**src/rtl/fpdlink_align_ctrl.sv**
```systemverilog
// FPD-Link word-alignment sequencer: IODELAY2 calibrate/reset, settle, then bitslip until the clock lane word matches.
// Optional FPDLINK_ALIGN_DCB_EN also accepts the DC-balanced clock pattern 7'b1100001.
`timescale 1ns/1ps

module fpdlink_align_lane (
  input  logic i_clk,
  input  logic i_rst,
  input  logic i_busy,
  input  logic i_cal,
  input  logic i_iod_rst,
  output logic o_busy_q,
  output logic o_cal,
  output logic o_iod_rst
);
  // One flop per lane keeps the strobes registered right next to each IODELAY2.
  always_ff @(posedge i_clk or posedge i_rst) begin
    if (i_rst) begin
      o_busy_q  <= 1'b0;
      o_cal     <= 1'b0;
      o_iod_rst <= 1'b0;
    end else begin
      o_busy_q  <= i_busy;
      o_cal     <= i_cal;
      o_iod_rst <= i_iod_rst;
    end
  end
endmodule

module fpdlink_align_ctrl #(
  parameter int LANES      = 4,
  parameter int RECAL_BITS = 12,
  parameter int MAX_SLIPS  = 14
) (
  input  logic             gclk,
  input  logic             rst,
  input  logic [LANES-1:0] iod_busy,
  input  logic [6:0]       clk_word,
  output logic [LANES-1:0] iod_cal,
  output logic [LANES-1:0] iod_rst,
  output logic             bitslip,
  output logic             aligned,
  output logic [3:0]       slip_count,
  output logic             align_err
);
  localparam int CW = (RECAL_BITS + 1 > 12) ? RECAL_BITS + 1 : 12;

  typedef enum logic [3:0] {
    ST_STARTUP, ST_CAL, ST_WAIT_BUSY, ST_WAIT_IDLE, ST_IOD_RST,
    ST_WAIT_RST, ST_SETTLE, ST_CHECK, ST_SLIP, ST_RUNNING
  } state_t;

  state_t           r_state, w_next;
  logic [CW-1:0]    r_cnt, w_cnt_inc;
  logic [LANES-1:0] w_busy_q;
  logic             w_busy_any, w_match, w_recal, w_slip_max, w_err, w_clr;
  logic [3:0]       r_slip;
  logic             r_bitslip, r_aligned, r_err;

  genvar g;
  generate
    for (g = 0; g < LANES; g++) begin : g_lane
      fpdlink_align_lane u_lane (
        .i_clk     (gclk),
        .i_rst     (rst),
        .i_busy    (iod_busy[g]),
        .i_cal     (w_next == ST_CAL),
        .i_iod_rst (w_next == ST_IOD_RST),
        .o_busy_q  (w_busy_q[g]),
        .o_cal     (iod_cal[g]),
        .o_iod_rst (iod_rst[g])
      );
    end
  endgenerate

  assign w_busy_any = |w_busy_q;
  assign w_cnt_inc  = r_cnt + 1'b1;
  // Recalibrate on the edge where the interval bit would set.
  assign w_recal    = w_cnt_inc[RECAL_BITS];
  assign w_slip_max = (r_slip == 4'(MAX_SLIPS));

`ifdef FPDLINK_ALIGN_DCB_EN
  assign w_match = (clk_word == 7'b1100011) || (clk_word == 7'b1100001);
`else
  assign w_match = (clk_word == 7'b1100011);
`endif

  always_comb begin
    w_next = r_state;
    w_err  = 1'b0;
    case (r_state)
      ST_STARTUP:   if (r_cnt >= CW'(32) && !w_busy_any) w_next = ST_CAL;
      ST_CAL:       w_next = ST_WAIT_BUSY;
      ST_WAIT_BUSY: begin
        if (w_busy_any) begin
          w_next = ST_WAIT_IDLE;
        end else if (r_cnt == CW'(63)) begin
          w_next = ST_STARTUP;
          w_err  = 1'b1;
        end
      end
      ST_WAIT_IDLE: if (!w_busy_any) w_next = ST_IOD_RST;
      ST_IOD_RST:   w_next = ST_WAIT_RST;
      ST_WAIT_RST:  if (!w_busy_any) w_next = ST_SETTLE;
      ST_SETTLE:    if (r_cnt == CW'(7)) w_next = ST_CHECK;
      ST_CHECK:     w_next = w_match ? ST_RUNNING : ST_SLIP;
      ST_SLIP: begin
        if (w_slip_max) begin
          w_next = ST_STARTUP;
          w_err  = 1'b1;
        end else begin
          w_next = ST_SETTLE;
        end
      end
      ST_RUNNING: begin
        if (w_recal)       w_next = ST_STARTUP;
        else if (!w_match) w_next = ST_SLIP;
      end
      default:      w_next = ST_STARTUP;
    endcase
  end

  // SETTLE->CHECK keeps counting so CHECK sees the settle time elapsed.
  assign w_clr = (w_next != r_state) && !(r_state == ST_SETTLE && w_next == ST_CHECK);

  always_ff @(posedge gclk or posedge rst) begin
    if (rst) begin
      r_state   <= ST_STARTUP;
      r_cnt     <= '0;
      r_slip    <= '0;
      r_bitslip <= 1'b0;
      r_aligned <= 1'b0;
      r_err     <= 1'b0;
    end else begin
      r_state   <= w_next;
      r_cnt     <= w_clr ? '0 : w_cnt_inc;
      r_bitslip <= (w_next == ST_SLIP) && !w_slip_max;
      r_aligned <= (r_state == ST_RUNNING);
      r_err     <= w_err;
      if (w_next == ST_IOD_RST)
        r_slip <= '0;
      else if (r_state == ST_SLIP && w_next == ST_SETTLE && r_slip != 4'd15)
        r_slip <= r_slip + 4'd1;
    end
  end

  assign bitslip    = r_bitslip;
  assign aligned    = r_aligned;
  assign slip_count = r_slip;
  assign align_err  = r_err;
endmodule

```
**config.mk**
```make
export PLATFORM = asap7
export DESIGN_NAME = fpdlink_align_ctrl
export DESIGN_NICKNAME = d
export VERILOG_FILES = /design/src/rtl/fpdlink_align_ctrl.sv
export SDC_FILE = /design/constraint.sdc
export NUM_CORES = 1
export LEC_CHECK = 0
export BUFFER_PORTS_ARGS = -buffer_cell BUFx2_ASAP7_75t_R
export CAP_MARGIN = 20
export CORE_MARGIN = 3
export CORE_UTILIZATION = 35
export CORNER = BC
export CTS_CLUSTER_SIZE = 8
export DETAILED_ROUTE_END_ITERATION = 12
export HOLD_SLACK_MARGIN = 10.0
export PLACE_DENSITY = 0.67
export SLEW_MARGIN = 20
export SYNTH_ARGS = -nofsm -noshare
export SYNTH_HDL_FRONTEND = slang
export SYNTH_HIERARCHICAL = 1
export SYNTH_MINIMUM_KEEP_SIZE = 0
export SYNTH_SLANG_ARGS = --single-unit
```
**constraint.sdc**
```tcl
# times in ps, capacitances in fF
create_clock -name gclk -period 370 [get_ports gclk]
set_input_delay 55.5 -clock gclk [delete_from_list [all_inputs] [get_ports gclk]]
set_output_delay 55.5 -clock gclk [all_outputs]
set_load 5 [all_outputs]
```
Word-level counts from Yosys, hierarchy flattened

Cells that the tools add are included.

Flip-flop bits (word level): 30
Bits in latches: 0
Bits in writable memories: 0
Memory bits (read-only): 0
Bits of input ports: 13
Output and inout port bits: 15
Logic and storage cells: 65
Memories kept: 0

$add $sub $neg: 2
Multipliers: 0
Div/mod/pow operators: 0
Order comparisons: 1
Eq/ne operators: 20
Shift-type cells: 0
Mux-type cells: 18
Bitwise gates (word level): 0
Reductions and logical operators: 12

Operators by type and width:

| operator              | number |
|---|---|
| $mux 4                | 10 |
| $pmux 4 s10           | 1 |
| $eq 4x3->1 const B    | 7 |
| $eq 4x4->1 const B    | 4 |
| $add 13x1->13 const B | 1 |
| $eq 13x3->1 const B   | 1 |
| $eq 13x6->1 const B   | 1 |
| $ge 13x6->1 const B   | 1 |
| $mux 13               | 1 |
| $eq 4x1->1 const B    | 2 |
| $eq 4x2->1 const B    | 2 |
| $eq 7x7->1 const B    | 1 |
| $logic_and 1x1->1     | 6 |
| $add 4x1->4 const B   | 1 |
| $logic_not 4->1       | 1 |
| $mux 1                | 4 |
| $ne 4x4->1            | 1 |
| $ne 4x4->1 const B    | 1 |
| $reduce_or 4->1       | 1 |
| $logic_not 1->1       | 3 |
| $mux 3                | 1 |
| $pmux 1 s2            | 1 |
| $reduce_bool 2->1     | 1 |

Depth between registers and ports, before layout

Gate-level depths: netlist (run 1).

Word-level depth: 10
Depth in mapped cells: 10

By module

Netlist (run 1), hierarchy kept.

By module, submodules not included:

| module             | times used | cells an instance | area an instance (µm²) | seq. area each (µm²) |
|---|---|---|---|---|
| fpdlink_align_ctrl | 1          | 155               | 22.205                 | 9.098 |
| fpdlink_align_lane | 4          | 8                 | 1.473                  | 1.137 |

Worst setup path before layout (run 1)

OpenSTA, ideal clock, no wires.

Kind: register -> register
From: register r_cnt[3]
To: register r_cnt[5]
Library setup time: 15.0 ps
Data arrival time: 260.7 ps
Data required time: 355.0 ps
Slack: 94.4 ps
Stages on the path, launching flop included: 9
Cells stage by stage: DFFASRHQNx1 > OR5x2 > OR4x1 > XOR2x2 > OR3x1 > AND4x2 > XNOR2x1 > BUFx6f > AND5x2

Longest elaborated chain between the ends: 9
Elaborated cells on any way between the ends: 17
Those cells by class: add/sub: 1; order compare: 1; eq/ne: 4; mux: 7; reduce/logical: 4

RTL lines:

| item                                        | line   | text |
|---|---|---|
| start, declared                             | 53     | `logic [CW-1:0] r_cnt, w_cnt_inc;` |
| start signal, assigned                      | 135    | `r_cnt <= w_clr ? '0 : w_cnt_inc;` |
| $ge 13x6->1 or $eq 13x6->1 (tied branches)  | 91, 96 |  |
| $logic_and 1x1->1 or $mux 4 (tied branches) | 91, 96 |  |
| $mux 4, on equally long branches            | 91, 94 |  |
| $pmux 4 s10                                 | 90     | `case (r_state)` |
| $eq 4x3->1                                  | 123    | `assign w_clr = (w_next != r_state) && !(r_state == ST_SETTLE && w_next == ST_CHECK);` |
| $logic_and 1x1->1                           | 123    |  |
| $logic_not 1->1                             | 123    |  |
| $logic_and 1x1->1                           | 123    |  |
| $mux 13 (*)                                 | 135    |  |

Mark *: on every way between the ends. The rest lies on a longest branch, timed or not.
A chain may end at the register's enable or synchronous reset.

Final worst setup path (run 1)

From: register r_cnt[3]
To: register r_cnt[2]

Longest elaborated chain between the ends: 9
Elaborated cells on any way between the ends: 17
Those cells by class: add/sub: 1; order compare: 1; eq/ne: 4; mux: 7; reduce/logical: 4

RTL lines:

| item                                        | line |
|---|---|
| $ge 13x6->1 or $eq 13x6->1 (tied branches)  | 91, 96 |
| $logic_and 1x1->1 or $mux 4 (tied branches) | 91, 96 |
| $mux 4, on equally long branches            | 91, 94 |
| $pmux 4 s10 (*)                             | 90 |
| $eq 4x3->1                                  | 123 |
| $logic_and 1x1->1                           | 123 |
| $logic_not 1->1                             | 123 |
| $logic_and 1x1->1 (*)                       | 123 |
| $mux 13 (*)                                 | 135 |

Marks and branches as above.

==> results of run 1 <==
cell usage after synthesis, types with 2 or more instances:
master and n:
AOI21x1 2, AND4x1 9, OR3x1 7, AND4x2 3, AND5x1 4, XOR2x2 6
AND3x1 8, BUFx2 5, OR2x2 7, AND5x2 3, NAND2x1 9, INVx1 23
AO21x1 7, TIEHIx1 5, BUFx6f 3, NAND3x1 2, OAI21x1 7, OR4x1 9
INVx3 16, DFFASRHQNx1 36
registers in the layout (all words and copies together) (netlist names):
signal,cells
aligned,1
slip_count,4
g_lane.u_lane/o_iod_rst,4
g_lane.u_lane/o_busy_q,4
r_cnt,13
align_err,1
g_lane.u_lane/o_cal,4
bitslip,1
r_state,4
layout by cell type (no fill, tap or decap), types with 6 or more instances in the layout:
cell / n
AND4x1: 9
XOR2x2: 6
DFFASRHQNx1: 36
OR2x2: 7
INVx1: 23
NAND2x1: 9
AO21x1: 7
BUFx2: 34
INVx3: 16
TIEHIx1: 36
OAI21x1: 7
AND3x1: 8
OR4x1: 9
OR3x1: 7
area by class of cell:
| class | count | area, µm² |
|---|---|---|
| Clock buffer | 8 | 0.685 |
| Tap cell | 64 | 1.87 |
| Inverter | 39 | 2.17 |
| Timing Repair Buffer | 27 | 1.97 |
| Sequential cell | 36 | 13.6 |
| Tie cell | 36 | 1.57 |
| Multi-Input combinational cell | 98 | 11.2 |
| Fill cell | 408 | 43.9 |
final timing paths:
| check | from | to | slack (ps) | cells after the start |
|---|---|---|---|---|
| worst min register to register | slip_count[3] | slip_count[3] | 43 | 1 |
| worst max-delay path | r_cnt[3] | r_cnt[2] | 70 | 7 |
| worst max register to register | r_cnt[3] | r_cnt[2] | 70 | 7 |
| min in group asynchronous | rst | g_lane[3].u_lane/o_busy_q | 21 | 2 |
| worst min-delay path | iod_busy[3] | g_lane[3].u_lane/o_busy_q | 14 | 1 |
| max in group asynchronous | rst | r_cnt[6] | 276 | 2 |
kinds of logic (layout without fill, tap and decap cells):
kind of cell	after synthesis	in the layout	share of synthesized area
DFF	36	36	0.486
xor gates and xnor gates	8	8	0.0462
other	5	36	0.00778
and+or+nand+nor	68	68	0.263
AOI/OAI and AO/OA	22	22	0.0887
buffers and inverters	48	74	0.109
layer usage:
layer | wire length [µm] | up-vias | share of wire | GRT usage
M1 | - | 696 | - | -
M2 | 207 | 981 | 0.41 | 0.0624
M3 | 229 | 90 | 0.45 | 0.0509
M4 | 40 | 16 | 0.079 | 0.0107
M5 | 27 | 0 | 0.053 | 0.0121
M6 | 0 | 0 | 0 | 0
M7 | 0 | - | 0 | 0
per-stage QoR:
step                      hold slack [ps]   util  total power, mW
after global placement               42.4  0.421            0.298
after CTS                            13.7  0.430            0.381
after global routing                 12.2  0.430            0.394
after floorplan                      40.3      -            0.302
after detailed placement             42.9  0.421            0.298
final                                13.8  0.430            0.378
critical path: stages (launching register included):
cell and delay (ps):
DFFASRHQNx1 54, OR5x2 50, OR4x1 33, XOR2x2 29, OR3x1 12, AND4x2 30
XNOR2x1 37, AND5x1 38
power groups by stage:
stage	Sequential (mW)	Combinational, mW	Clock (mW)
floorplan	0.128	0.174	0
global placement	0.142	0.156	0
detailed placement	0.142	0.155	0
CTS	0.139	0.157	0.0855
global route	0.141	0.164	0.0889
finish	0.139	0.156	0.0836
==> out/metrics.yaml, run 1 <==
grt_usage: 0.0279
powerDensity_nw_per_um2: 11400
hold_path.class: "in -> reg"
period_needed_ps: 300
period_share: 0.810
grt_pass1_vias: 1631
cts_sinks: 36
post-cts-setup-buffers: 0
cts_tree: "built"
synth_warnings: 36
clockPowerShare: 0.221
synth_area_leaders: "DFFASRHQNx1, INVx3, INVx1, XOR2x2, AND4x1"
core.rowCount: 32
setup-tns-final_ps: 0
netlist_area_um2: 28.1
drtAntennaViolNets: 0
timing.final.ws_setup_ps: 70.1
routedWlPerCell_um: 1.64
dieArea_um2: 224
synth-seq-cells: 36
portBuffers: 27
final_cells: 308
die_y_um: 15.0
vias: 1783
vias_per_cell: 5.79
routed_wirelength_um: 505
layout-drive-gt1-share: 0.324
ios: 28
pwr-share-comb: 0.411
numCtsBuffers: 5
synth-main-ff-cell: "DFFASRHQNx1"
dp.cells: 300
initial_core_util: 0.365
grt_pass1_wl_um: 823
synth_top_area_share: 0.486
clock.fmax_ghz: 3.33
synthArstFlopShare: 1.00
die_width_um: 15.0
drc: 0
worst_ir_drop_vdd_mv: 2.61
fin_skew_ps: 3.41
seqPwrFrac: 0.368
layout-area-overhead-vs-synth_pct: 17.7
hpwl_um: 395
crit_path_max_fanout: 13
drt_first_pass_iters: 3
p_switching_uw: 170
initialDrtViolationCount: 44
yosys.area.top_type: "DFFASRHQNx1"
clkSlewWorstSetupHoldPaths_ps: 24
cts_buffer_depth: 2
clock_latency_ps: 38
drv_slew: 0
p_leak_nw: 15.2
root_buffer: "BUFx2"
cts_resized: 0
final_cell_area_um2: 33.1
place_congestion: 0.544
tightest_slew_ps: 151
slew_headroom: 0.527
synth_cell_types: 36
diodes: 0
drv_cap: 0
ctsHoldBuffers: 0
rsz0062_at_grt: "false"
pre_cts_slack_ps: 75.7
status: "complete, no violations"
grt_max_degree: 25
setup_viol: 0
sw_frac_of_total: 0.450
critPathArrivalTime_ps: 325
finalHoldViolCount: 0
place_area_um2: 32.4
critPathCaptureType: "register"
start_kind: "register"
synthCells: 187
synth.avg_cell_area_um2: 0.150
cp_data_required_time_ps: 395
ys_seq_area_frac: 0.486
path_class: "reg -> reg"
core_um2: 77.0
finalNetCount: 256
internal_power_uw: 208
globalRouteOverflowTotal: 0
htree_levels: 2
Note: power is estimated with default switching activity, not from simulation.
==> run 2, diff against run 1 <==
PLACE_DENSITY = 0.69   (was 0.67)
clock period = 260 ps   (was 370 ps; I/O delays follow)
==> run 2 against run 1 <==
  * The run now ends with setup timing unresolved
  * Flip-flop and latch count is the same
  * Clock-buffer cell count is the same
  * Clock skew is essentially flat
  * Cell count grew 12%
  * Worst setup slack lost 73 ps
  * Sequential share of layout area shrank 3.9 points
  * Final area grew 10%
  * Critical path depth grew 1
  * Global-route usage grew 0.36 points
  * Combinational power grew 130%
  * Utilization grew 4.5 points
  * Largest cell class unchanged
==> out/metrics.yaml, run 2 (same netlist as run 1, synthesis figures left out) <==
status: "complete, but fails checks"
violations: "setup timing"
setup_viol: 4  # +4
initial_core_util: 0.365  # unchanged
place_congestion: 0.535  # -1.7%
period_needed_ps: 263  # -37.0 ps
die_width_um: 15.0  # unchanged
clkSlewWorstSetupHoldPaths_ps: 24  # about the same
path_cells: "OR5x2 > OR4x1 > XOR2x2 > OR3x1 > AND4x2 > XNOR2x1 > BUFx6f > AND5x1"
tightest_slew_ps: 153  # +1.90 ps
critPathArrivalTime_ps: 290  # -34 ps
fin_skew_ps: 3.36  # -0.0493 ps
crit_path_max_fanout: 6  # -7
clock_latency_ps: 38  # about the same
htree_levels: 2  # unchanged
grt_max_degree: 25  # unchanged
globalRouteOverflowTotal: 0  # unchanged
layout-drive-gt1-share: 0.418  # +0.0947
wl_m4_um: 29  # -28%
dieArea_um2: 224  # unchanged
vias: 1958  # +9.8%
regArea_um2: 13.6  # unchanged
core.rowCount: 32  # unchanged
dr_wl_m3_um: 276  # +21%
core_um2: 77.0  # unchanged
ff2ff_setup_slack_ps: -3  # -73 ps
portBuffers: 27  # unchanged
drt_first_pass_iters: 2  # -1
pwr-share-comb: 0.544  # +0.133
numCtsBuffers: 5  # unchanged
p_switching_uw: 270  # +58%
drc: 0  # unchanged
reg2reg_to: "r_cnt[11]"
routedWlPerCell_um: 1.64  # -0.23%
cp-startpoint: "r_cnt[4]"
finalHoldViolCount: 0  # unchanged
cp_data_required_time_ps: 288  # -107 ps
clock.fmax_ghz: 3.80  # +14%
slew_headroom: 0.521  # -0.00592
routed_wirelength_um: 566  # +12%
cts_buffer_depth: 2  # unchanged
fillerInstances: 398  # -2.5%
hpwl_um: 435  # +10%
drv_slew: 0  # unchanged
root_buffer: "BUFx2"
start_kind: "register"
clockPowerShare: 0.184  # -0.037
cp-endpoint: "r_cnt[11]"
grt_pass1_wl_um: 921  # +12%
fin_hold_ws_ps: 18.1  # +4.29 ps
internal_power_uw: 374  # +80%
drtAntennaViolNets: 0  # unchanged
mostFrequentLayoutCells: "BUFx2, DFFASRHQNx1, TIEHIx1"
path_class: "reg -> reg"
finalNetCount: 294  # +15%
ios: 28  # unchanged
diodes: 0  # unchanged
setup-tns-final_ps: -7.27  # -7.27 ps
grt_usage: 0.0315  # +0.00362
p_leak_nw: 19.1  # +26%
r2r-start: "r_cnt[4]"
cts_tree: "built"
top_register: "r_cnt"
slowest_delay_ps: 45  # -9 ps
hold_path.class: "in -> async"
cts_sinks: 36  # unchanged
m2_length_um: 235  # +14%
r2r_cells: 8  # +1
worst_ir_drop_vdd_mv: 5.35  # +110%
powerDensity_nw_per_um2: 17600  # +54%
period_share: 1.01  # +0.201
initialDrtViolationCount: 63  # +43%
die_y_um: 15.0  # unchanged
dp.cells: 324  # +8.0%
sw_frac_of_total: 0.419  # -0.0318
total_power_uw: 644  # +70%
layout-area-overhead-vs-synth_pct: 29.9
rsz0062_at_grt: "true"
final_common_cell: "BUFx2"
crit_slowest_cell: "DFFASRHQNx1"
timing.final.ws_setup_ps: -2.90  # -73.0 ps
seqPwrFrac: 0.271  # -0.097
grt_pass1_vias: 1843  # +13%
drv_cap: 0  # unchanged
vias_per_cell: 5.66  # -2.2%
multi_input_area_um2: 11.3  # +1.6%
final_cells: 346  # +12%
largest_reg_flops: 13  # unchanged
critPathCaptureType: "register"
## run 2: metrics by stage
stage | cell area (µm²) | setup WS (ps) | util
global placement | 34.5 | -5.44 | 0.448
floorplan | 29.5 | -11.0 | -
finish | 36.5 | -2.90 | 0.474
CTS | 36.4 | -0.434 | 0.473
detailed placement | 34.5 | -8.91 | 0.448
global route | 36.5 | -7.74 | 0.474
## run 2: critical path, delay by kind of cell (launching register included)
| family | cells | cell delay (ps) |
|---|---|---|
| xor+xnor | 2 | 48 |
| buf+inv | 1 | 17 |
| simple gates | 5 | 139 |
| flops | 1 | 45 |
## run 2: worst min-delay path by stage
stage,slack (ps),cells past startpoint,to,start
after floorplan,25,1,g_lane[0].u_lane/o_busy_q,rst
after global placement,40,1,g_lane[1].u_lane/o_busy_q,iod_busy[1]
after detailed placement,40,1,g_lane[1].u_lane/o_busy_q,iod_busy[1]
after CTS,17,3,g_lane[1].u_lane/o_cal,rst
after global routing,16,3,g_lane[2].u_lane/o_iod_rst,rst
final,18,3,g_lane[1].u_lane/o_iod_rst,rst
## run 2: area by class of cell
class / instances / share of cell area
Sequential cell: 36 / 0.374
Tap cell: 64 / 0.0511
Clock buffer: 8 / 0.0188
Timing Repair Buffer: 65 / 0.143
Tie cell: 36 / 0.0431
Multi-Input combinational cell: 98 / 0.311
Inverter: 39 / 0.0595
## run 2: per-layer routing
metal  share of wire  global-route usage  up-vias
M7                 0                   0        -
M6                 0                   0        0
M5             0.042              0.0106        0
M4             0.051             0.00987       21
M3              0.49              0.0604       73
M2              0.42              0.0719     1092
M1                 -                   -      772
## run 2: power by group through the flow
stage	clock [mW]	combinational [mW]	sequential [mW]
floorplan	0	0.249	0.182
global placement	0	0.287	0.179
detailed placement	0	0.288	0.180
CTS	0.121	0.345	0.175
global route	0.127	0.367	0.176
finish	0.119	0.351	0.175
## run 2: repair_timing
action | 4_1_cts | 5_1_grt
cloned | 1 | 0
gates resized for setup | 2 | 0
endpoints found under the hold margin | 16 | 0
pin swaps | 3 | 1
hold buffers | 9 | 0
endpoints found under the setup margin | 12 | 12
setup buffers | 3 | 1
==> run 3, diff against run 2 <==
REMOVE_ABC_BUFFERS = 1   (was unset)
==> run 3 against run 2 <==
  * The flow still finishes with violations (setup timing)
  * Worst setup slack better by 2.5 ps
  * Routed wire length is 1.9% lower
  * Highest routed layer unchanged
  * First-iteration DRC count is 43% lower
  * Global-route usage is 0.072 points lower
  * Via count is 0.20% lower
  * Fmax is 0.95% higher
  * Final area is 1.0% lower
  * Clock-buffer cell count is 2 lower
  * Utilization is 0.47 points lower
  * Largest power group unchanged
==> out/metrics.yaml, run 3 (same netlist as run 1, synthesis figures left out) <==
status: "complete, but fails checks"
violations: "setup timing"
period_share: 1.00  # -0.00956
rsz0062_at_grt: "true"
path_delay_family: "simple AND/OR/NAND/NOR gates"
portBuffers: 27  # unchanged
clkSlewWorstSetupHoldPaths_ps: 26  # +2 ps
worst_ir_drop_vdd_mv: 5.12  # -4.3%
fin_skew_ps: 3.32  # -0.0421 ps
finalHoldViolCount: 0  # unchanged
cp_num_cells: 8  # unchanged
mostFrequentLayoutCells: "BUFx2, DFFASRHQNx1, TIEHIx1"
vias_per_cell: 5.70  # +0.67%
layout-area-overhead-vs-synth_pct: 28.6
critPathArrivalTime_ps: 286  # -4 ps
timing.final.ws_setup_ps: -0.410  # +2.49 ps
powerDensity_nw_per_um2: 17600  # -0.38%
vias: 1954  # -0.20%
r2r_cells: 8  # unchanged
drv_cap: 0  # unchanged
clock_latency_ps: 39  # about the same
globalRouteOverflowTotal: 0  # unchanged
largest_reg_flops: 13  # unchanged
fin_hold_ws_ps: 16.1  # -1.93 ps
grt_pass1_vias: 1818  # -1.4%
postLayoutCoreUtil: 0.470  # -0.00473
diodes: 0  # unchanged
dr_wl_m3_um: 271  # -1.8%
core_um2: 77.0  # unchanged
tightest_slew_ps: 157  # +3.28 ps
core.rowCount: 32  # unchanged
critPathCaptureType: "register"
path_cells: "OR5x2 > OR4x1 > XOR2x2 > OR3x1 > AND4x2 > XNOR2x1 > BUFx6f > AND5x1"
dp.cells: 321  # -0.93%
initial_core_util: 0.365  # unchanged
start_kind: "register"
die_y_um: 15.0  # unchanged
hold_path.class: "in -> async"
total_power_uw: 635  # -1.4%
cts_sinks: 36  # unchanged
place_congestion: 0.523  # -2.4%
crit_path_max_fanout: 5  # -1
period_needed_ps: 260  # -2.49 ps
cts_buffer_depth: 2  # unchanged
drc: 0  # unchanged
pre_cts_slack_ps: -7.71  # +1.20 ps
initialDrtViolationCount: 36  # -43%
routedWlPerCell_um: 1.62  # -1.1%
drt_first_pass_iters: 4  # +2
htree_levels: 2  # unchanged
path_buf_inv: 1  # unchanged
slowest_delay_ps: 46  # about the same
routed_wirelength_um: 555  # -1.9%
crit_slowest_cell: "DFFASRHQNx1"
top_register: "r_cnt"
setup_viol: 3  # -1
die_width_um: 15.0  # unchanged
cts_tree: "built"
p_leak_nw: 18.9  # -0.73%
final_cells: 343  # -0.87%
drtAntennaViolNets: 0  # unchanged
grt_max_degree: 25  # unchanged
clock.fmax_ghz: 3.84  # +0.95%
grt_pass1_wl_um: 909  # -1.3%
dieArea_um2: 224  # unchanged
drv_slew: 0  # unchanged
grt_usage: 0.0308  # -0.000719
ios: 28  # unchanged
finalNetCount: 291  # -1.0%
cp_data_required_time_ps: 286  # -2 ps
path_class: "reg -> reg"
root_buffer: "BUFx2"
wl_m4_um: 40  # +38%
slew_headroom: 0.511  # -0.0102
m2_length_um: 222  # -5.5%
final_common_cell: "BUFx2"
numCtsBuffers: 5  # unchanged
hpwl_um: 433  # -0.51%
layout-drive-gt1-share: 0.409  # -0.00984
run 3: cell types whose count changed in the layout (fill, tap and decap cells not counted):
| cell | change |
|---|---|
| BUFx3 | -3 |
| BUFx8 | -1 |
| AND5x1 | +1 |
| BUFx12 | +1 |
| INVx4 | +1 |
| AND5x2 | -1 |
| BUFx2 | -2 |
| INVx3 | +1 |
run 3: final cells by class:
type,instances,area [µm²]
fill,388,40.8
sequential,36,13.6
multi-input combinational,98,11.2
timing repair buffer,62,4.96
inverter,39,2.17
tap,64,1.87
tie,36,1.57
clock buffer,6,0.598
clock inverter,2,0.160
run 3: per-stage QoR:
step                      setup TNS [ps]  area [µm²]
final                             -0.646        36.1
after global routing               -26.9        36.1
after CTS                         -0.194        36.0
after detailed placement           -54.8        34.2
after global placement             -31.7        34.2
after floorplan                     -201        28.6
run 3: worst paths after layout:
kind	startpoint	endpoint	slack (ps)
worst max-delay path	r_cnt[0]	r_cnt[4]	-0.4
worst min-delay path	rst	g_lane[1].u_lane/o_cal	16
worst max register to register	r_cnt[0]	r_cnt[4]	-0.4
worst min register to register	slip_count[3]	slip_count[3]	43
max in group asynchronous	rst	r_state[2]	166
min in group gclk	iod_busy[3]	g_lane[3].u_lane/o_busy_q	21
run 3: where the power goes:
group          switching, mW  internal [mW]  total [mW]
combinational          0.181          0.147       0.328
clock                 0.0727         0.0566       0.129
sequential            0.0162          0.161       0.177
run 3: repair_timing:
item / 4_1_cts / 5_1_grt
hold endpoints to repair: 16 / 0
pin swaps: 6 / 3
setup buffers: 2 / 2
resized for setup: 1 / 0
setup endpoints to repair: 12 / 12
gates cloned: 1 / 0
hold buffers: 9 / 0
run 3: worst min-delay path, stage by stage:
cell and delay (ps):
BUFx2 10, BUFx2 20, INVx3 9
run 3: per-layer routing:
metal | track usage | share of wire
M2 | 0.0664 | 0.40
M6 | 0 | 0
M5 | 0.0100 | 0.040
M4 | 0.0118 | 0.072
M3 | 0.0609 | 0.49
M7 | 0 | 0
